<file path="config.mk">
export PLATFORM = asap7
export DESIGN_NAME = trigger_seq
export DESIGN_NICKNAME = d
export VERILOG_FILES = /design/src/rtl/trigger_pkg.sv /design/src/rtl/trig_stage_match.sv /design/src/rtl/trigger_seq.sv
export SDC_FILE = /design/constraint.sdc
export NUM_CORES = 1
export LEC_CHECK = 0
export CORE_AREA = 1 1 31.9 32.1
export CORNER = WC
export DETAILED_ROUTE_END_ITERATION = 8
export DIE_AREA = 0 0 32.9 33.1
export DONT_BUFFER_PORTS = 1
export PLACE_DENSITY = 0.48
export REMOVE_ABC_BUFFERS = 1
export SLEW_MARGIN = 20
export SYNTH_ARGS = -nofsm -noshare
export SYNTH_HDL_FRONTEND = slang
export SYNTH_SLANG_ARGS = --single-unit
</file>
<file path="constraint.sdc">
# times in ps, capacitances in fF
create_clock -name clk_i -period 880 [get_ports clk_i]
set_input_delay 132 -clock clk_i [delete_from_list [all_inputs] [get_ports clk_i]]
set_output_delay 132 -clock clk_i [all_outputs]
set_load 0.5 [all_outputs]
</file>
<file path="src/rtl/trigger_pkg.sv">
// Shared types and helpers for the multi-stage trigger sequencer.
package trigger_pkg;

    typedef enum logic [1:0] {
        StIdle,
        StArmed,
        StTriggered
    } trig_state_e;

    localparam logic MT_LEVEL = 1'b0;
    localparam logic MT_EDGE  = 1'b1;

    // Effective stage count: 0 behaves as 1, anything above max is capped.
    function automatic int unsigned clamp_stages(input int unsigned num,
                                                 input int unsigned max_stages);
        if (num == 0) begin
            return 1;
        end
        if (num > max_stages) begin
            return max_stages;
        end
        return num;
    endfunction

endpackage

</file>
<file path="src/rtl/trig_stage_match.sv">
// Combinational match of one sample against one stage's mask/type/level config.
module trig_stage_match
    import trigger_pkg::*;
#(
    parameter int unsigned Size = 32
) (
    input  logic [Size-1:0] sample_i,
    input  logic [Size-1:0] prev_i,
    input  logic            prev_ok_i,
    input  logic [Size-1:0] mask_i,
    input  logic [Size-1:0] type_i,
    input  logic [Size-1:0] level_i,
    output logic            hit_o
);

    logic [Size-1:0] bit_ok;

    always_comb begin
        bit_ok = '0;
        for (int b = 0; b < Size; b++) begin
            if (!mask_i[b]) begin
                bit_ok[b] = 1'b1;
            end else if (type_i[b] == MT_EDGE) begin
                bit_ok[b] = prev_ok_i && (prev_i[b] != sample_i[b]) && (sample_i[b] == level_i[b]);
            end else begin
                bit_ok[b] = (sample_i[b] == level_i[b]);
            end
        end
    end

    assign hit_o = &bit_ok;

endmodule

</file>
<file path="src/rtl/trigger_seq.sv">
// Multi-stage trigger sequencer: steps through configurable match stages and reports
// the trigger moment and the valid-sample index of the triggering sample.
module trigger_seq
    import trigger_pkg::*;
#(
    parameter int unsigned Size   = 32,
    parameter int unsigned Stages = 8,
    parameter int unsigned CntW   = 16,
    parameter int unsigned SaddrW = 24,
    localparam int unsigned StageW = (Stages > 1) ? $clog2(Stages) : 1,
    localparam int unsigned NumW   = $clog2(Stages) + 1
) (
    input  logic                   clk_i,
    input  logic                   rst_i,
    input  logic [Size-1:0]        sample_i,
    input  logic                   sample_valid_i,
    input  logic                   arm_i,
    input  logic                   abort_i,
    input  logic [NumW-1:0]        num_stages_i,
    input  logic [Stages*Size-1:0] stage_mask_i,
    input  logic [Stages*Size-1:0] stage_type_i,
    input  logic [Stages*Size-1:0] stage_level_i,
    input  logic [Stages*CntW-1:0] stage_count_i,
    output logic                   armed_o,
    output logic                   triggered_o,
    output logic                   trig_pulse_o,
    output logic [StageW-1:0]      cur_stage_o,
    output logic [SaddrW-1:0]      trigger_pos_o
);

    trig_state_e       state_q;
    logic [StageW-1:0] cur_stage_q;
    logic [CntW-1:0]   occ_q;
    logic [SaddrW-1:0] idx_q;
    logic [Size-1:0]   prev_q;
    logic              prev_ok_q;
    logic              triggered_q;
    logic              trig_pulse_q;
    logic [SaddrW-1:0] trigger_pos_q;

    logic [Size-1:0] sel_mask, sel_type, sel_level;
    logic [CntW-1:0] sel_count;
    logic            hit;
    logic [CntW:0]   occ_inc, occ_req;
    logic            reached, last_stage;
    logic [SaddrW-1:0] idx_d;
    int unsigned     eff_stages;

    // Only the current stage's config is routed to the single matcher.
    assign sel_mask  = stage_mask_i[int'(cur_stage_q)*Size +: Size];
    assign sel_type  = stage_type_i[int'(cur_stage_q)*Size +: Size];
    assign sel_level = stage_level_i[int'(cur_stage_q)*Size +: Size];
    assign sel_count = stage_count_i[int'(cur_stage_q)*CntW +: CntW];

    trig_stage_match #(
        .Size (Size)
    ) u_match (
        .sample_i  (sample_i),
        .prev_i    (prev_q),
        .prev_ok_i (prev_ok_q),
        .mask_i    (sel_mask),
        .type_i    (sel_type),
        .level_i   (sel_level),
        .hit_o     (hit)
    );

    always_comb begin
        occ_inc    = {1'b0, occ_q} + (CntW + 1)'(1);
        occ_req    = (sel_count == '0) ? (CntW + 1)'(1) : {1'b0, sel_count};
        reached    = (occ_inc >= occ_req);
        eff_stages = clamp_stages(32'(num_stages_i), Stages);
        last_stage = (32'(cur_stage_q) == eff_stages - 1);
        idx_d      = (&idx_q) ? idx_q : idx_q + SaddrW'(1);
    end

    always_ff @(posedge clk_i or posedge rst_i) begin
        if (rst_i) begin
            state_q       <= StIdle;
            cur_stage_q   <= '0;
            occ_q         <= '0;
            idx_q         <= '0;
            prev_q        <= '0;
            prev_ok_q     <= 1'b0;
            triggered_q   <= 1'b0;
            trig_pulse_q  <= 1'b0;
            trigger_pos_q <= '0;
        end else begin
            trig_pulse_q <= 1'b0;
            unique case (state_q)
                StIdle: begin
                    if (arm_i && !abort_i) begin
                        state_q     <= StArmed;
                        cur_stage_q <= '0;
                        occ_q       <= '0;
                        idx_q       <= '0;
                        prev_ok_q   <= 1'b0;
                        triggered_q <= 1'b0;
                    end
                end
                StArmed: begin
                    if (abort_i) begin
                        state_q     <= StIdle;
                        cur_stage_q <= '0;
                        occ_q       <= '0;
                    end else if (sample_valid_i) begin
                        prev_q    <= sample_i;
                        prev_ok_q <= 1'b1;
                        idx_q     <= idx_d;
                        if (hit) begin
                            if (reached) begin
                                occ_q <= '0;
                                if (last_stage) begin
                                    state_q       <= StTriggered;
                                    triggered_q   <= 1'b1;
                                    trig_pulse_q  <= 1'b1;
                                    trigger_pos_q <= idx_q;
                                end else begin
                                    cur_stage_q <= cur_stage_q + StageW'(1);
                                end
                            end else begin
                                occ_q <= occ_inc[CntW-1:0];
                            end
                        end
                    end
                end
                StTriggered: begin
                    if (abort_i) begin
                        state_q     <= StIdle;
                        triggered_q <= 1'b0;
                        cur_stage_q <= '0;
                    end else if (arm_i) begin
                        state_q     <= StArmed;
                        cur_stage_q <= '0;
                        occ_q       <= '0;
                        idx_q       <= '0;
                        prev_ok_q   <= 1'b0;
                        triggered_q <= 1'b0;
                    end
                end
                default: state_q <= StIdle;
            endcase
        end
    end

    assign armed_o       = (state_q == StArmed);
    assign triggered_o   = triggered_q;
    assign trig_pulse_o  = trig_pulse_q;
    assign cur_stage_o   = cur_stage_q;
    assign trigger_pos_o = trigger_pos_q;

endmodule

</file>
==> metrics <==
PortBufs=0; M2 Wirelength=3.62 mm; fin crit share=96.8%; M3 usage=between 10% and 20%; CP startpoint kind=flip-flop; clock tree buffer depth=2; dpl hpwl=8.61 mm; Cell Pwr Density=approximately 1600 mW/mm^2; WL/cell=3.92 um; fmax=1170 MHz; DR WL M3=about 4.4 mm; WL final=10.3 mm; Final Wtd Congestion=around 0.62; maximum VDD drop=around 0.8 mV; die height=33.1 um; relative slew slack=28.4%; CP Class=flip-flop to flip-flop; Syn Area/Cell=0.106 um^2; Ant. Diodes=0; DR DRC count=0; Worst Reg-to-Reg Cells=14; Final #Nets=roughly 3300; path type of the worst min-delay path=input pin to asynchronous set/reset pin; number of I/O pins=between 900 and 1000; RSZ-0062 raised after global routing=no; First-pass DRT Iterations=4; CTS buffer count=9; Max Slew Vio Count=0; grt M4 use=6.45%; ratio of cells with drive above 1 in the final layout=36.3%; Max Cap Violations=0; Syn Std Cell Area=246 um^2; Yosys warning count=1; GRT overflow=0; vias in the first global route=about 21000; top_reg_cell synth=DFFASRHQNx1; die area=0.00109 mm^2; initial core utilization=between 20% and 30%; Crit path arrival time=910 ps; Core Box Area=949 um^2; routed vias=23000; Critical Path, Cell by Cell=BUFx6f, INVx4, BUFx10, OA211x2, OR3x1, OA211x2, OR5x1, OA31x2, AND4x2, AND4x2, OA22x2, BUFx6f, AND2x2, AOI21x1; Crit Path Max Fanout=55; dpl cells=2612; max incr delay on CP=111 ps; Root Buffer=BUFx8; H-Tree Depth=3; Worst-Margin Slew=roughly 230 ps; Hold Violations, Final=0; WHS=41.9 ps; row cnt=114; first-pass GRT wire length=14.2 mm; register area share after synthesis=16.0%; Area Overhead vs Synth=5.76%; ys async rst share=100%; Synth Register Bits=104; M4 wire length=1.48 mm; post-route ant nets=0; TritonCTS clock tree=built; outcome=finished, final reports clean; Tot Pwr=0.429 mW; Die X=between 30 and 40 um; DR iter-0 viols=487; worst skew pair latency=90 ps; static leakage=roughly 2900 nW; non-filler cells, final=2637; vias per std cell=8.71; commonest non-fill, non-tap cell in the layout=NAND2x1; gr busiest metal=M2; final setup fails=0; Unique masters post-synth=43; clock-pin transition on the worst setup and hold timing paths=a little over 40 ps; Worst Clk Skew=9.54 ps; largest net degree at the start of global routing=59; Final Critical Period=between 800 and 900 ps; Total Routing Usage GR=a little over a tenth; Synth Instances=2315; M2 Use GR=22.7%; Required @ worst endpoint=938 ps; Clock Sinks=104; Fill cells=roughly 4500; CP max stage cell=OA211x2; commonest non-fill, non-tap cells in the layout=NAND2x1 (290), INVx1 (268), OA211x2 (264); Crit. End Element=flip-flop
-- power by group --
part	total [mW]	switching, mW	internal [mW]
Combinational	0.208	0.0893	0.116
Sequential	0.134	0.0186	0.116
Clock	0.0868	0.0525	0.0342
-- per-stage QoR --
step                setup TNS (ps)  utilization (%)  instance area (um^2)  setup WS, ps
floorplan                  -222164                -                   235         -4654
global placement                 0             26.9                   255          23.9
detailed placement               0             26.9                   255          16.7
CTS                              0             27.2                   259          7.86
global route                     0             27.4                   261          7.11
finish                           0             27.4                   261          28.3
-- worst paths after layout --
| path | endpoint | startpoint | slack (ps) |
|---|---|---|---|
| hold reg to reg | trigger_pos_o[7] | trigger_pos_o[7] | 84 |
| min in group clk_i | prev_q[31] | sample_i[31] | 44 |
| setup reg to reg | occ_q[0] | cur_stage_o[0] | 28 |
| setup / recovery | occ_q[0] | cur_stage_o[0] | 28 |
| hold / removal | prev_q[2] | rst_i | 42 |
| max in group asynchronous | prev_q[26] | rst_i | 620 |
-- critical path, delay by kind of cell (launching register included) --
family	cells	cell delay, ps
flops	1	99
compound gates	5	287
buf+inv	4	149
simple gates	5	228
-- state kept, by name, summed over array words and instances, names as in the netlist --
register / count
prev_q: 32
prev_ok_q: 1
occ_q: 16
trig_pulse_o: 1
state_q: 2
cur_stage_o: 3
idx_q: 24
triggered_o: 1
trigger_pos_o: 24
-- layer usage --
| metal | share of wire [%] | vias up |
|---|---|---|
| M7 | 0 | - |
| M6 | 0.30 | 6 |
| M5 | 7.9 | 10 |
| M4 | 14 | 637 |
| M3 | 42 | 2095 |
| M2 | 35 | 12200 |
| M1 | - | 8027 |
-- layout make-up --
class / count / area, um^2 / area share, %
Multi-Input combinational cell: 1733 / 180 / 69.1
Timing Repair Buffer: 121 / 12.9 / 4.96
Tie cell: 104 / 4.55 / 1.75
Sequential cell: 104 / 39.4 / 15.1
Clock buffer: 9 / 1.57 / 0.604
Inverter: 273 / 12.1 / 4.66
Tap cell: 286 / 8.34 / 3.20
Clock inverter: 7 / 1.62 / 0.621
-- logic make-up after synthesis --
kind of cell             synth area share (%)
buffers and inverters                    11.1
AO/OA/AOI/OAI                            36.6
flip-flops                               16.0
XOR/XNOR                                 4.04
adder cells (fa/ha/maj)                 0.189
AND/OR/NAND/NOR                          32.1
other                                  0.0178
-- repair_timing --
item                       CTS  global route
setup buffers                0             7
resized for setup            0            27
setup endpoints to repair    0            39
hold buffers                 0             0
-- cell usage after synthesis, types with 19 or more instances --
cell type / count / share of area, %
NOR2x1: 30 / 1.1
XOR2x2: 19 / 1.2
OAI22x1: 24 / 1.4
AOI21x1: 40 / 1.9
AOI22x1: 24 / 1.4
AND2x2: 233 / 8.3
AND3x1: 34 / 1.2
OA21x2: 52 / 2.2
BUFx3: 19 / 0.67
OR3x1: 145 / 5.1
AO22x1: 25 / 1.3
BUFx2: 181 / 5.4
NAND2x1: 290 / 10
OA211x2: 264 / 13
XNOR2x2: 42 / 2.7
AND4x1: 35 / 1.5
AO21x1: 232 / 8.2
OAI21x1: 36 / 1.7
DFFASRHQNx1: 104 / 16
INVx1: 273 / 4.8
AOI211x1: 31 / 2.2
OR2x2: 64 / 2.3
AO32x1: 28 / 1.3
OA22x2: 21 / 1.2
Note: power is estimated with default switching activity, not from simulation.
